==> config.mk <==
export PLATFORM = asap7
export DESIGN_NAME = pc_sequencer
export DESIGN_NICKNAME = d
export VERILOG_FILES = /design/src/rtl/pc_seq_pkg.sv /design/src/rtl/pc_ret_stack.sv /design/src/rtl/pc_sequencer.sv
export SDC_FILE = /design/constraint.sdc
export NUM_CORES = 1
export LEC_CHECK = 0
export ABC_AREA = 1
export BUFFER_PORTS_ARGS = -buffer_cell BUFx2_ASAP7_75t_R
export CELL_PAD_IN_SITES_DETAIL_PLACEMENT = 1
export CELL_PAD_IN_SITES_GLOBAL_PLACEMENT = 1
export CORE_UTILIZATION = 25
export CORNER = WC
export CTS_BUF_LIST = BUFx2_ASAP7_75t_R BUFx4_ASAP7_75t_R BUFx8_ASAP7_75t_R
export DETAILED_ROUTE_END_ITERATION = 6
export GPL_ROUTABILITY_DRIVEN = 1
export PLACE_DENSITY = 0.5
export SYNTH_ARGS = -nofsm -noshare
export SYNTH_HDL_FRONTEND = slang
export SYNTH_SLANG_ARGS = --single-unit
==> constraint.sdc <==
# times in ps, capacitances in fF
create_clock -name clk -period 460 [get_ports clk]
set_clock_uncertainty 5 [all_clocks]
set_input_delay 69 -clock clk [delete_from_list [all_inputs] [get_ports clk]]
set_output_delay 69 -clock clk [all_outputs]
set_load 3 [all_outputs]
==> src/rtl/pc_seq_pkg.sv <==
// Shared types for the program sequencer: sequencer state and the
// priority-ordered per-cycle action.
package pc_seq_pkg;

    localparam int DEF_ADDR_W      = 5;
    localparam int DEF_STACK_DEPTH = 4;
    localparam int DEF_RESET_ADDR  = 0;

    typedef enum logic [1:0] {
        RUN   = 2'd0,
        HALT  = 2'd1,
        FAULT = 2'd2
    } seq_state_t;

    typedef enum logic [2:0] {
        ACT_HALT = 3'd0,
        ACT_RET  = 3'd1,
        ACT_CALL = 3'd2,
        ACT_JMP  = 3'd3,
        ACT_INC  = 3'd4,
        ACT_HOLD = 3'd5
    } seq_action_t;

endpackage

==> src/rtl/pc_ret_stack.sv <==
// Hardware return stack (LIFO). dout is the current top entry.
// The caller guarantees it never pushes when full or pops when empty.
module pc_ret_stack import pc_seq_pkg::*; #(
    parameter int ADDR_W      = DEF_ADDR_W,
    parameter int STACK_DEPTH = DEF_STACK_DEPTH
) (
    input  logic                               clk,
    input  logic                               rst,
    input  logic                               push,
    input  logic                               pop,
    input  logic [ADDR_W-1:0]                  din,
    output logic [ADDR_W-1:0]                  dout,
    output logic [$clog2(STACK_DEPTH+1)-1:0]   count
);

    localparam int CNT_W = $clog2(STACK_DEPTH+1);

    logic [ADDR_W-1:0] mem_r [STACK_DEPTH];
    logic [CNT_W-1:0]  count_r;
    logic [ADDR_W-1:0] dout_s;

    // Entry storage and occupancy counter.
    always_ff @(posedge clk) begin
        if (rst) begin
            count_r <= {CNT_W{1'b0}};
            for (int i = 0; i < STACK_DEPTH; i++) begin
                mem_r[i] <= {ADDR_W{1'b0}};
            end
        end else begin
            for (int i = 0; i < STACK_DEPTH; i++) begin
                if (push && (count_r == CNT_W'(i))) begin
                    mem_r[i] <= din;
                end
            end
            if (push && !pop) begin
                count_r <= count_r + CNT_W'(1);
            end else if (pop && !push) begin
                count_r <= count_r - CNT_W'(1);
            end else begin
                count_r <= count_r;
            end
        end
    end

    // Top-of-stack select; reads zero while empty.
    always_comb begin
        dout_s = {ADDR_W{1'b0}};
        for (int i = 0; i < STACK_DEPTH; i++) begin
            if (count_r == CNT_W'(i + 1)) begin
                dout_s = mem_r[i];
            end else begin
                dout_s = dout_s;
            end
        end
    end

    assign dout  = dout_s;
    assign count = count_r;

endmodule

==> src/rtl/pc_sequencer.sv <==
// Program sequencer: instruction address register with increment, jumps,
// call/return through a hardware stack, halt and a sticky fault state.
module pc_sequencer import pc_seq_pkg::*; #(
    parameter int          ADDR_W      = DEF_ADDR_W,
    parameter int          STACK_DEPTH = DEF_STACK_DEPTH,
    parameter int unsigned RESET_ADDR  = DEF_RESET_ADDR
) (
    input  logic                               clk,
    input  logic                               Reset,
    input  logic                               En,
    input  logic                               Jmp,
    input  logic                               JmpC,
    input  logic                               JmpZ,
    input  logic                               Call,
    input  logic                               Ret,
    input  logic                               Halt,
    input  logic [ADDR_W-1:0]                  Target,
    input  logic                               CY,
    input  logic                               Z,
    output logic [ADDR_W-1:0]                  addr,
    output logic [$clog2(STACK_DEPTH+1)-1:0]   SP,
    output logic                               Halted,
    output logic                               Fault
);

    localparam int SP_W = $clog2(STACK_DEPTH+1);

    seq_state_t        state_r, state_nxt_s;
    seq_action_t       action_s;
    logic [ADDR_W-1:0] addr_r, addr_nxt_s, stack_top_s;
    logic [SP_W-1:0]   sp_s;
    logic              push_s, pop_s, halted_r, fault_r;

    // Priority decode of the strobes into a single action for this cycle.
    always_comb begin
        action_s = ACT_HOLD;
        if ((state_r != RUN) || !En) begin
            action_s = ACT_HOLD;
        end else if (Halt) begin
            action_s = ACT_HALT;
        end else if (Ret) begin
            action_s = ACT_RET;
        end else if (Call) begin
            action_s = ACT_CALL;
        end else if (Jmp || (JmpC && CY) || (JmpZ && Z)) begin
            action_s = ACT_JMP;
        end else begin
            action_s = ACT_INC;
        end
    end

    // Next state, next address and stack control for the chosen action.
    always_comb begin
        state_nxt_s = state_r;
        addr_nxt_s  = addr_r;
        push_s      = 1'b0;
        pop_s       = 1'b0;
        case (action_s)
            ACT_HALT: state_nxt_s = HALT;
            ACT_RET: begin
                if (sp_s == {SP_W{1'b0}}) begin
                    state_nxt_s = FAULT;
                end else begin
                    addr_nxt_s = stack_top_s;
                    pop_s      = 1'b1;
                end
            end
            ACT_CALL: begin
                if (sp_s == SP_W'(STACK_DEPTH)) begin
                    state_nxt_s = FAULT;
                end else begin
                    addr_nxt_s = Target;
                    push_s     = 1'b1;
                end
            end
            ACT_JMP:  addr_nxt_s = Target;
            ACT_INC:  addr_nxt_s = addr_r + ADDR_W'(1);
            ACT_HOLD: addr_nxt_s = addr_r;
            default:  state_nxt_s = FAULT;
        endcase
    end

    // State, address and registered status decodes.
    always_ff @(posedge clk) begin
        if (Reset) begin
            state_r  <= RUN;
            addr_r   <= ADDR_W'(RESET_ADDR);
            halted_r <= 1'b0;
            fault_r  <= 1'b0;
        end else begin
            state_r  <= state_nxt_s;
            addr_r   <= addr_nxt_s;
            halted_r <= (state_nxt_s == HALT);
            fault_r  <= (state_nxt_s == FAULT);
        end
    end

    pc_ret_stack #(
        .ADDR_W      (ADDR_W),
        .STACK_DEPTH (STACK_DEPTH)
    ) u_stack (
        .clk   (clk),
        .rst   (Reset),
        .push  (push_s),
        .pop   (pop_s),
        .din   (addr_r + ADDR_W'(1)),
        .dout  (stack_top_s),
        .count (sp_s)
    );

    assign addr   = addr_r;
    assign SP     = sp_s;
    assign Halted = halted_r;
    assign Fault  = fault_r;

endmodule

## Word-level counts from Yosys, hierarchy flattened

Memories as Yosys holds them, arrays and structs flattened.
Index checks and enable logic that the tools add are counted.

- Input port bits: 16
- Memory bits (writable): 20
- Flip-flop bits (word level): 12
- Latch bits: 0
- ROM bits: 0
- Word-level logic and storage cells: 86
- Memories: 1
- Output and inout bits: 10

- Add/subtract/negate cells: 3
- Shift operators: 0
- Multipliers: 0
- Divide/modulo/power cells: 0
- Equality and inequality tests: 13
- Muxes and demuxes: 39
- Reductions and logical operators: 21
- Bitwise operators: 4
- Order comparisons: 0

Memory list:

| name | depth | width | read ports | clocked after memory_dff | write ports | RTL line | text |
|---|---|---|---|---|---|---|---|
| u_stack.mem_r | 4 | 5 | 4 | 0 | 4 | pc_ret_stack.sv:18 | `logic [ADDR_W-1:0] mem_r [STACK_DEPTH];` |

Operators by type and width:

| kind | number |
|---|---|
| 2-to-1 mux 5 bit | 10 |
| 2-to-1 mux 3 bit | 7 |
| one-hot mux 5 bit (4 select lines) | 1 |
| 2-to-1 mux 1 bit | 18 |
| equality test 3 x 2 -> 1 bit (second input constant) | 4 |
| equality test 3 bit (second input constant) | 3 |
| logical AND 1 bit | 8 |
| one-hot mux 2 bit (4 select lines) | 1 |
| equality test 3 x 1 -> 1 bit (second input constant) | 2 |
| zero test 3 bit | 2 |
| adder 5 x 1 -> 5 bit (second input constant) | 1 |
| 2-to-1 mux 2 bit | 2 |
| inequality test 2 bit (second input constant) | 2 |
| OR 1 bit | 4 |
| nonzero test 2 bit | 2 |
| nonzero test 4 bit | 1 |
| adder 3 x 1 -> 3 bit (second input constant) | 1 |
| zero test 1 bit | 3 |
| logical OR 1 bit | 3 |
| AND reduction 3 bit | 1 |
| OR reduction 3 bit | 1 |
| subtractor 3 x 1 -> 3 bit (second input constant) | 1 |
| equality test 2 x 1 -> 1 bit (second input constant) | 1 |
| equality test 2 bit (second input constant) | 1 |

## Logic depth before layout (Yosys ltp)

Gate-level depths: netlist of run 1.

- Depth after elaboration: 15
- Gate-level depth with buffers: 9
- Depth with buffers taken out: 8

## Modules after synthesis

Synthesis of run 1 repeated with hierarchy kept, for this count alone.

- Cells, all modules: 244
- Area total of the unflattened synthesis: 32.207 sq um

By module, submodules not included:

| module | instances | cells an instance | seq. area each (sq um) | area each (sq um) |
|---|---|---|---|---|
| pc_ret_stack | 1 | 145 | 6.707 | 21.185 |
| pc_sequencer | 1 | 99 | 2.624 | 11.022 |

## Least setup slack after synthesis of run 1

Ideal clock, no wire load.

- Kind: register to register
- From: register state_r[1]
- To: register fault_r, in the netlist Fault
- Setup time: 27.5 ps
- Data required time: 427.5 ps
- Stages on the path, launching flop included: 9
- Arrival time: 434.6 ps
- Period minus slack after synthesis: 467.1 ps
- Buffers on the path: 0
- Path slack: -7.1 ps
- Cells stage by stage: DFFHQNx1 > AND2x6 > NAND3x2 > AOI21x1 > NAND2x2 > OAI21x1 > NOR2x2 > NOR2x2 > AND2x4

- Cells in the longest elaborated chain, start to end: 7
- Elaborated cells on any way between the ends: 14
- Classes of those cells: eq/ne (6); mux (4); reduce/logical (4)

Ends and longest elaborated chain:

| what | RTL line | text |
|---|---|---|
| from (decl) | pc_sequencer.sv:28 | `seq_state_t state_r, state_nxt_s;` |
| from (signal assigned) | pc_sequencer.sv:91 | `state_r <= state_nxt_s;` |
| nonzero test 2 bit | pc_sequencer.sv:37 | `if ((state_r != RUN) \|\| !En) begin` |
| logical OR 1 bit | pc_sequencer.sv:37 |  |
| 2-to-1 mux 3 bit | pc_sequencer.sv:37 |  |
| equality test 3 bit / equality test 3 x 2 -> 1 bit (equally long branches) | pc_sequencer.sv:58 | `case (action_s)` |
| OR reduction 3 bit (no source line) | - |  |
| one-hot mux 2 bit (4 select lines) * | pc_sequencer.sv:58 |  |
| equality test 2 bit * | pc_sequencer.sv:94 | `fault_r <= (state_nxt_s == FAULT);` |
| to (signal assigned) | pc_sequencer.sv:94 |  |
| to (decl) | pc_sequencer.sv:32 | `logic push_s, pop_s, halted_r, fault_r;` |

Every way passes the cells marked *; elsewhere a longest branch is shown, timed or not.
A chain may end at the register's enable or synchronous reset.

## Worst setup path in the final report of run 1

- From: register u_stack.count_r[1], in the netlist u_stack.count[1]
- To: register addr_r[2], in the netlist addr[2]

- Cells in the longest elaborated chain, start to end: 7
- Elaborated cells on any way between the ends: 14
- Classes of those cells: eq/ne (6); mux (6); reduce/logical (2)

Ends and longest elaborated chain:

| what | RTL line | text |
|---|---|---|
| from (decl) | pc_ret_stack.sv:19 | `logic [CNT_W-1:0] count_r;` |
| from (signal assigned) | pc_ret_stack.sv:25 | `count_r <= {CNT_W{1'b0}};` |
| from (signal assigned) | pc_ret_stack.sv:36 | `count_r <= count_r + CNT_W'(1);` |
| from (signal assigned) | pc_ret_stack.sv:38 | `count_r <= count_r - CNT_W'(1);` |
| equality test 3 x 1 -> 1 bit | pc_ret_stack.sv:49 | `if (count_r == CNT_W'(i + 1)) begin` |
| 2-to-1 mux 5 bit (4 in a row) | pc_ret_stack.sv:49 |  |
| 2-to-1 mux 5 bit | pc_sequencer.sv:61 | `if (sp_s == {SP_W{1'b0}}) begin` |
| one-hot mux 5 bit (4 select lines) | pc_sequencer.sv:58 |  |
| to (signal assigned) | pc_sequencer.sv:87 | `addr_r <= ADDR_W'(RESET_ADDR);` |
| to (signal assigned) | pc_sequencer.sv:92 | `addr_r <= addr_nxt_s;` |
| to (decl) | pc_sequencer.sv:30 | `logic [ADDR_W-1:0] addr_r, addr_nxt_s, stack_top_s;` |

Several ways; a longest one is shown, not always the timed one. The select of a mux whose other input is x is not followed.

==> metrics.log, run 1 <==
INFO  metric pwr_density_cell = 3940 mW/mm^2
INFO  metric yosys_register_bits = 32
INFO  metric cts.htree.levels = 2
INFO  metric cts_inserted_buffers = 5
INFO  metric post_cts.resized_instances = 0
INFO  metric detailed_route_via_count = 1,966
INFO  metric nFillCells = 657
INFO  metric p_seq_share = 48.9%
INFO  metric cts_post_setup_buffers_inserted = 0
INFO  metric power_switching = 0.0000361 W
INFO  metric detailedPlacementHpwl = 507 um
INFO  metric die_area = 165 um^2
INFO  metric worst_slew_pin_slew = 144 ps
INFO  metric tritoncts_clock_tree = done
INFO  metric final_cell_mix = NAND2x1_ASAP7_75t_R (51), OAI21x1_ASAP7_75t_R (47), INVx1_ASAP7_75t_R (41)
INFO  metric route.detailed.vias_per_inst = 5.49
INFO  metric worstSkewPairLatency = 81 ps
INFO  metric grt_first_pass_wirelength = 998 um
INFO  metric number_of_nets_produced_by_synthesis = 257
INFO  metric syn-mean-instance-area = 0.122 um^2
INFO  metric final-max-slew-violation-count = 0
INFO  metric worst-setup-path-type = flop to flop
INFO  metric post_drt_wl_per_cell = 1.73 um
INFO  metric final_hold_violating_endpoints = 0
INFO  metric share_comb_of_total_power = 14.0%
INFO  metric syn-instance-count = 241
INFO  metric global_route.overflow_total = 0
INFO  metric die-width = 12.8 um
INFO  metric clock_slew_seen_by_the_registers_of_the_worst_setup_and_hold_paths = 33 ps
INFO  metric floorplan.die.height = 12.8 um
INFO  metric cts.hold.buffers_added = 0
INFO  metric power.ir.vdd_worst = 1420 uV
INFO  metric core.rowCount = 39
INFO  metric ys_seq_area_share = 31.7%
INFO  metric track_usage = 4.83%
INFO  metric cts.sinks = 32
INFO  metric final_layout_size_suffix_gt1_share = 25.0%
INFO  metric drc = 0
INFO  metric fp.coreArea = 114 um^2
INFO  metric ios = 26
INFO  metric cts_max_path_buffers = 2
INFO  metric portBuffers = 25
INFO  metric synth_flop_cell = DFFHQNx1_ASAP7_75t_R
INFO  metric status = finished, final reports clean
INFO  metric drt-pass1-iter-count = 2
INFO  metric crit_arrival = 475 ps
INFO  metric synthArstFlopShare = 0%
INFO  metric maximum_clock_rate = 2360 MHz
INFO  metric power.share.clock = 37.1%
INFO  metric yosysUniqueCellTypes = 25
INFO  metric critical_path.max_fanout = 7
INFO  metric cp-start-kind = flop
INFO  metric synth_area = 29.4 um^2
INFO  metric design.final.nets = 295
INFO  metric whs = 29.5 ps
INFO  metric drt_wl_total = 618 um
INFO  metric diodes = 0
INFO  metric clockRootBuffer = BUFx4_ASAP7_75t_R
INFO  metric cellInternalPower = 0.000100 W
INFO  metric required = 511 ps
INFO  metric grt_setup_unrepaired = false
INFO  metric gp_congestion = 0.525
INFO  metric final_antenna_net_count = 0
INFO  metric warnings_from_yosys = 1
INFO  metric power.share.switching = 26.3%
INFO  metric drt_iter0_drc = 12
INFO  metric period_share = 92.1%
INFO  metric leakagePower = 439 nW
INFO  metric initial_utilization = 25.8%
INFO  metric final-setup-viol-count = 0
INFO  metric via_count_of_the_first_global_routing_pass = 1,932
INFO  metric postLayoutCellArea = 34.7 um^2
INFO  metric area_delta_synth_final = 18.2%
INFO  metric dpl-instance-area = 33.8 um^2
INFO  metric max-slew-margin-rel = 55.0%
INFO  metric maximum_number_of_pins_on_one_net_before_global_route_repair = 11
INFO  metric category_of_the_worst_setup_path_capture_point = flop
INFO  metric hp-class = primary input to flop
INFO  metric final_common_cell = NAND2x1_ASAP7_75t_R
INFO  metric max_cap_violations = 0
INFO  metric fin_util = 30.5%
INFO  metric layout_min_cycle_time = 424 ps
-- state kept, by name, summed over array words and instances, names as in the netlist --
signal and flops:
u_stack.count 3, Halted 1, u_stack.mem_r 20, state_r 2, addr 5, Fault 1
-- worst paths after layout --
check | from | endpoint | slack, ps | cells past startpoint
setup / recovery | u_stack.count[1] | addr[2] | 36 | 8
setup reg to reg | u_stack.count[1] | addr[2] | 36 | 8
hold reg to reg | u_stack.count[0] | u_stack.count[0] | 97 | 1
hold / removal | Reset | u_stack.count[0] | 29 | 3
-- area by class of cell --
class,count,area (um^2),area share [%]
Clock inverter,1,0.0729,0.210
Clock buffer,7,0.860,2.48
Sequential cell,32,9.33,26.9
Tap cell,78,2.27,6.55
Timing Repair Buffer,35,2.55,7.35
Inverter,43,1.91,5.50
Multi-Input combinational cell,162,17.7,51.0
-- worst max-delay path, cell delays in order (launching register included) --
cell and delay [ps]:
DFFHQNx1_ASAP7_75t_R 104, INVx1_ASAP7_75t_R 36, AND3x1_ASAP7_75t_R 99, NAND2x1_ASAP7_75t_R 39, OAI21x1_ASAP7_75t_R 24, OAI21x1_ASAP7_75t_R 26
NAND3x1_ASAP7_75t_R 27, NAND2x1_ASAP7_75t_R 19, AOI21x1_ASAP7_75t_R 19
-- power by group through the flow --
stage               Sequential [W]  Clock (W)  Combinational, W
floorplan                0.0000693          0         0.0000149
global placement         0.0000695          0         0.0000195
detailed placement       0.0000695          0         0.0000194
CTS                      0.0000669  0.0000518         0.0000195
global route             0.0000669  0.0000538         0.0000204
finish                   0.0000669  0.0000507         0.0000192
-- cell usage after synthesis (all sizes together), types with 2 or more instances --
master	number	area, um^2
AND2	12	1.34
AOI21	15	1.75
NOR2	12	1.22
AND3	5	0.437
BUF	4	0.423
INV	43	1.91
DFFHQN	32	9.33
AO21	2	0.175
XOR2	3	0.481
NAND2	54	4.90
NAND3	7	1.25
OAI21	47	5.48
-- per-layer routing --
metal / vias to the layer above / wire, um / track usage (%)
M7: - / 0 / 0
M6: 0 / 0 / 0
M5: 0 / 14 / 0.973
M4: 24 / 34 / 1.62
M3: 65 / 282 / 8.79
M2: 1045 / 286 / 12.3
M1: 832 / - / -
-- cell families (layout without fill, tap and decap cells) --
kind of cell	count (synthesis)	after routing	share of synthesized area, %
XOR/XNOR	3	3	1.64
buffers and inverters	47	86	7.94
flip-flops	32	32	31.7
AND/OR/NAND/NOR	92	92	31.7
AO/OA/AOI/OAI	67	67	26.9
-- through the flow --
stage / power [W] / setup TNS [ps] / setup WS (ps) / instances
2_1_floorplan: 0.0000841 / -34.0 / -3.32 / 241
3_3_place_gp: 0.0000890 / 0 / 35.8 / 350
3_5_place_dp: 0.0000890 / 0 / 35.5 / 350
4_1_cts: 0.000138 / 0 / 31.7 / 358
5_1_grt: 0.000141 / 0 / 12.9 / 358
6_report: 0.000137 / 0 / 36.4 / 358
Power figures use the tool's default switching activity.
==> run 2: changes to the inputs <==
- ABC_CLOCK_PERIOD_IN_PS: not set -> 460
- CORE_UTILIZATION: 25 -> 43
- PLACE_DENSITY: 0.5 -> 0.78
==> run 2 against run 1 <==
  * Cell count decreased by 4.5%
  * Via count rose by 0.76%
  * Combinational power is essentially flat
==> metrics.log, run 2 (synthesized netlist as in run 1, its figures left out) <==
INFO  metric final_cell_mix = NAND2x1_ASAP7_75t_R (51), OAI21x1_ASAP7_75t_R (47), INVx1_ASAP7_75t_R (41), BUFx2_ASAP7_75t_R (41), DFFHQNx1_ASAP7_75t_R (32)
INFO  metric cts_max_path_buffers = 2
INFO  metric final_hold_violating_endpoints = 0
INFO  metric critical_path.max_fanout = 7
INFO  metric nFillCells = 508
INFO  metric critical_path.n_buffers_inverters = 1
INFO  metric placed_cells_incl_taps = 329
INFO  metric die-width = 10.3 um
INFO  metric grt_first_pass_wirelength = 939 um
INFO  metric hp-class = primary input to flop
INFO  metric floorplan.die.height = 10.3 um
INFO  metric core.rowCount = 30
INFO  metric track_usage = 6.94%
INFO  metric worstSkewPairLatency = 79 ps
INFO  metric worst_slew_pin_slew = 140 ps
INFO  metric final_common_cell = NAND2x1_ASAP7_75t_R
INFO  metric crit_path_top_delay_cell = DFFHQNx1_ASAP7_75t_R
INFO  metric post_drt_wl_per_cell = 1.64 um
INFO  metric max_reg_flops = 20
INFO  metric dp_slack = 16.8 ps
INFO  metric cts.sinks = 32
INFO  metric drt_wl_total = 562 um
INFO  metric cp-start-kind = flop
INFO  metric clockRootBuffer = BUFx2_ASAP7_75t_R
INFO  metric crit_path_max_incr_delay = 110 ps
INFO  metric fp.coreArea = 66.5 um^2
INFO  metric layout_min_cycle_time = 419 ps
INFO  metric top_register_by_number_of_flip_flops = u_stack.mem_r
INFO  metric maximum_number_of_pins_on_one_net_before_global_route_repair = 12
INFO  metric final-max-slew-violation-count = 0
INFO  metric cts.htree.levels = 2
INFO  metric max_cap_violations = 0
INFO  metric crit_path_cell_trace = INVx1 -> AND3x1 -> NAND2x1 -> OAI21x1 -> OAI21x1 -> NAND3x1 -> NAND2x1 -> AOI21x1
INFO  metric max-slew-margin-rel = 56.4%
INFO  metric via_count_of_the_first_global_routing_pass = 2,052
INFO  metric grt_setup_unrepaired = false
INFO  metric cts.hold.buffers_added = 0
INFO  metric final_cell_count_no_fill = 342
INFO  metric final_antenna_net_count = 0
INFO  metric maximum_clock_rate = 2390 MHz
INFO  metric route.detailed.vias_per_inst = 5.79
INFO  metric period_share = 91.1%
INFO  metric initial_utilization = 44.2%
INFO  metric area_delta_synth_final = 15.9%
INFO  metric totalNegativeSetupSlack = 0 ps
INFO  metric final_layout_size_suffix_gt1_share = 25.5%
INFO  metric dpl-instance-area = 33.1 um^2
INFO  metric diodes = 0
INFO  metric status = finished, final reports clean
INFO  metric drt-pass1-iter-count = 3
INFO  metric die_area = 105 um^2
INFO  metric cts_post_setup_buffers_inserted = 0
INFO  metric required = 508 ps
INFO  metric detailed_route_via_count = 1,981
INFO  metric category_of_the_worst_setup_path_capture_point = flop
INFO  metric detailedPlacementHpwl = 458 um
INFO  metric postLayoutCellArea = 34.1 um^2
INFO  metric ios = 26
INFO  metric worst_slack = 41.0 ps
INFO  metric drt_iter0_drc = 11
INFO  metric design.final.nets = 297
INFO  metric gp_congestion = 0.556
INFO  metric leakagePower = 439 nW
INFO  metric portBuffers = 25
INFO  metric cts_inserted_buffers = 5
INFO  metric clock_slew_seen_by_the_registers_of_the_worst_setup_and_hold_paths = 51 ps
INFO  metric crit_arrival = 467 ps
INFO  metric tritoncts_clock_tree = done
INFO  metric power.ir.vdd_worst = 1040 uV
INFO  metric pwr_density_cell = 3540 mW/mm^2
INFO  metric final-setup-viol-count = 0
INFO  metric global_route.overflow_total = 0
INFO  metric fin_util = 51.2%
INFO  metric post_cts.resized_instances = 0
INFO  metric drc = 0
INFO  metric timing.critical_path.max_delay_family = simple AND/OR/NAND/NOR gates
INFO  metric worst-setup-path-type = flop to flop
[run 2: cell count changes in the layout (fill, tap and decap cells not counted)]
cell,previous run,this run
BUFx2_ASAP7_75t_R,35,41
BUFx4_ASAP7_75t_R,5,0
BUFx6f_ASAP7_75t_R,0,1
BUFx8_ASAP7_75t_R,2,0
INVx2_ASAP7_75t_R,2,3
INVx4_ASAP7_75t_R,0,1
[run 2: path summary, 6_finish.rpt]
kind	start	end	slack, ps	cells after the start
max reg2reg	u_stack.count[1]	addr[2]	41	8
min	Reset	u_stack.count[1]	40	4
max	u_stack.count[1]	addr[2]	41	8
min reg2reg	u_stack.mem_r[0][7]	u_stack.mem_r[0][7]	97	3
[run 2: report_power, final]
| part | switching (W) | internal [W] | leakage [nW] |
|---|---|---|---|
| registers | 0.000000822 | 0.0000657 | 81.1 |
| logic | 0.0000119 | 0.00000721 | 350 |
| clock network | 0.0000238 | 0.0000108 | 7.90 |
[run 2: metal layers]
metal	up-vias	global-route usage, %	wire length, um	share of wire [%]
M1	836	-	-	-
M2	1071	15.2	235	42
M3	53	14.0	279	50
M4	21	2.40	30	5.3
M5	0	1.99	16	2.8
M6	0	0	0	0
M7	-	0	0	0
[run 2: through the flow]
stage               total power (W)  hold WS [ps]
finish                     0.000121          40.3
global route               0.000125          38.3
CTS                        0.000121          37.2
detailed placement        0.0000884          97.6
global placement          0.0000883          96.8
floorplan                 0.0000841          88.9
[run 2: final cells by class]
class | instances | area (um^2) | area share (%)
repair buffers | 37 | 2.77 | 8.13
clock buffers | 5 | 0.365 | 1.07
multi-input cells | 162 | 17.7 | 52.0
flip-flops and latches | 32 | 9.33 | 27.4
clock inverters | 3 | 0.219 | 0.642
inverters | 43 | 1.91 | 5.61
well taps | 60 | 1.75 | 5.13
[run 2: tightest hold or removal path, delay by kind of cell]
family	cells	cell delay, ps
compound gates	2	30
buf+inv	2	51
==> run 3: changes to the inputs <==
- ABC_CLOCK_PERIOD_IN_PS: 460 -> 386
- PLACE_DENSITY: 0.78 -> 0.75
- clock period: 460 -> 386 ps (I/O delays scaled with it)
==> run 3 against run 2 <==
  * Sequential power rose by 19%
  * Wire length fell by 1.1%
  * Highest routed layer unchanged
  * Sequential share of layout area fell by 1.0 points
  * Utilization rose by 2.0 points
  * Cell area rose by 3.9%
  * Non-clock buffer count rose by 11
  * Critical path type unchanged
  * Combinational power rose by 28%
  * Power rose by 26%
  * Count of clock-buffer cells in the layout rose by 2
  * Cell count rose by 3.2%
  * Critical path depth did not move
  * Largest power group unchanged
  * Via count rose by 3.1%
==> metrics.log, run 3 (synthesized netlist as in run 1, its figures left out) <==
INFO  metric design.final.nets = 308
INFO  metric maximum_number_of_pins_on_one_net_before_global_route_repair = 11
INFO  metric crit-reg2reg-capture = u_stack.mem_r[0][13]
INFO  metric top_register_by_number_of_flip_flops = u_stack.mem_r
INFO  metric maximum_clock_rate = 2650 MHz
INFO  metric ios = 26
INFO  metric dpl-instance-area = 34.1 um^2
INFO  metric whs = 28.9 ps
INFO  metric final_antenna_net_count = 0
INFO  metric final-setup-viol-count = 0
INFO  metric wl_m3 = 283 um
INFO  metric required = 436 ps
INFO  metric grt_setup_unrepaired = true
INFO  metric diodes = 0
INFO  metric share_comb_of_total_power = 16.3%
INFO  metric final_hold_violating_endpoints = 0
INFO  metric worstSkewPairLatency = 77 ps
INFO  metric max_reg_flops = 20
INFO  metric detailed_route_via_count = 2,043
INFO  metric route.detailed.vias_per_inst = 5.79
INFO  metric die_area = 105 um^2
INFO  metric clockRootBuffer = BUFx2_ASAP7_75t_R
INFO  metric area_delta_synth_final = 20.5%
INFO  metric critical_path.max_fanout = 5
INFO  metric worst-setup-path-type = flop to flop
INFO  metric min_delay_worst_endpoint = u_stack.count[0]
INFO  metric cp-start-kind = flop
INFO  metric power.share.switching = 28.4%
INFO  metric core.rowCount = 30
INFO  metric portBuffers = 25
INFO  metric timing.critical_path.from = state_r[1]
INFO  metric grt_first_pass_wirelength = 935 um
INFO  metric layout_min_cycle_time = 377 ps
INFO  metric final_layout_size_suffix_gt1_share = 30.7%
INFO  metric drt-pass1-iter-count = 2
INFO  metric timing.reg2reg.worst_path_depth = 8
INFO  metric floorplan.die.height = 10.3 um
INFO  metric global_route.overflow_total = 0
INFO  metric drt_iter0_drc = 8
INFO  metric power_switching = 0.0000430 W
INFO  metric detailedPlacementHpwl = 469 um
INFO  metric crit_arrival = 427 ps
INFO  metric category_of_the_worst_setup_path_capture_point = flop
INFO  metric final_cell_mix = BUFx2_ASAP7_75t_R (50), NAND2x1_ASAP7_75t_R (49), OAI21x1_ASAP7_75t_R (47)
INFO  metric hp-start = Reset
INFO  metric tritoncts_clock_tree = done
INFO  metric hold_depth = 3
INFO  metric cts_inserted_buffers = 5
INFO  metric p_seq_share = 52.3%
INFO  metric worstReg2RegStart = state_r[1]
INFO  metric final-max-slew-violation-count = 0
INFO  metric max-slew-margin-rel = 69.4%
INFO  metric post_drt_wl_per_cell = 1.58 um
INFO  metric max_cap_violations = 0
INFO  metric status = finished, final reports clean
INFO  metric power.share.clock = 31.4%
INFO  metric final_common_cell = BUFx2_ASAP7_75t_R
INFO  metric hp-class = primary input to flop
INFO  metric track_usage = 6.92%
INFO  metric design_power_total = 0.000151 W
INFO  metric cts.htree.levels = 2
INFO  metric cts_max_path_buffers = 2
INFO  metric m4_length = 22 um
INFO  metric r2r_setup_slack = 9 ps
INFO  metric initial_utilization = 44.2%
INFO  metric totalNegativeSetupSlack = 0 ps
INFO  metric cts.hold.buffers_added = 0
INFO  metric cts.sinks = 32
INFO  metric cellInternalPower = 0.000108 W
INFO  metric postLayoutCellArea = 35.4 um^2
INFO  metric drt_wl_total = 556 um
INFO  metric worst_slew_pin_slew = 98.0 ps
INFO  metric fp.coreArea = 66.5 um^2
INFO  metric clock_slew_seen_by_the_registers_of_the_worst_setup_and_hold_paths = 48 ps
INFO  metric power.ir.vdd_worst = 1290 uV
INFO  metric gp_congestion = 0.541
INFO  metric drc = 0
INFO  metric detail_route.wirelength.m2 = 231 um
INFO  metric via_count_of_the_first_global_routing_pass = 2,041
INFO  metric period_share = 97.7%
INFO  metric die-width = 10.3 um
INFO  metric leakagePower = 466 nW
INFO  metric pwr_density_cell = 4280 mW/mm^2
run 3: cell count changes in the layout (fill, tap and decap cells not counted), sizes merged:
cell  change
BUF      +13
INV       -2
run 3: power by group through the flow:
stage | clock network (W) | registers, W | logic (W)
2_1_floorplan | 0 | 0.0000825 | 0.0000176
3_3_place_gp | 0 | 0.0000826 | 0.0000241
3_5_place_dp | 0 | 0.0000826 | 0.0000242
4_1_cts | 0.0000478 | 0.0000792 | 0.0000245
5_1_grt | 0.0000499 | 0.0000793 | 0.0000261
6_report | 0.0000475 | 0.0000792 | 0.0000248
run 3: routing by layer:
layer	vias to the layer above	global-route usage, %	share of wire, %
M7	-	0	0
M5	0	2.22	3.4
M6	0	0	0
M3	46	14.2	51
M1	858	-	-
M2	1118	15.1	42
M4	21	1.98	4.0
run 3: timing repair:
item	in CTS	in global routing
setup buffers	0	2
setup endpoints to repair	23	27
pin swaps	0	25
gates resized for setup	5	6
run 3: critical path: stages (launching register included):
cell	delay (ps)
DFFHQNx1_ASAP7_75t_R	92
AND2x6_ASAP7_75t_R	45
NAND3x2_ASAP7_75t_R	19
AOI21x1_ASAP7_75t_R	28
NAND2x2_ASAP7_75t_R	31
NOR2x2_ASAP7_75t_R	33
AOI21x1_ASAP7_75t_R	55
NAND2x1_ASAP7_75t_R	30
OAI21x1_ASAP7_75t_R	16
run 3: worst max path at each step:
stage | endpoint | slack, ps | cells after the start
6_report | u_stack.mem_r[0][13] | 9 | 8
5_1_grt | u_stack.mem_r[0][18] | -6 | 8
4_1_cts | addr[1] | 0.5 | 8
3_5_place_dp | u_stack.mem_r[0][15] | -7 | 9
3_3_place_gp | u_stack.mem_r[0][17] | -3 | 9
2_1_floorplan | u_stack.mem_r[0][5] | -76 | 8
run 3: stage by stage:
stage	worst slack, ps	std cells	utilization (%)
floorplan	-75.7	241	-
global placement	-3.33	343	51.4
detailed placement	-7.06	343	51.4
CTS	0.479	351	52.7
global route	-5.94	353	53.3
finish	8.93	353	53.3
run 3: cell type report:
class                      count  area (um^2)
multi-input combinational    162         18.1
timing repair buffer          48         3.62
tap                           60         1.75
sequential                    32         9.33
fill                         495         31.1
clock buffer                   7        0.612
clock inverter                 1       0.0875
inverter                      43         1.92
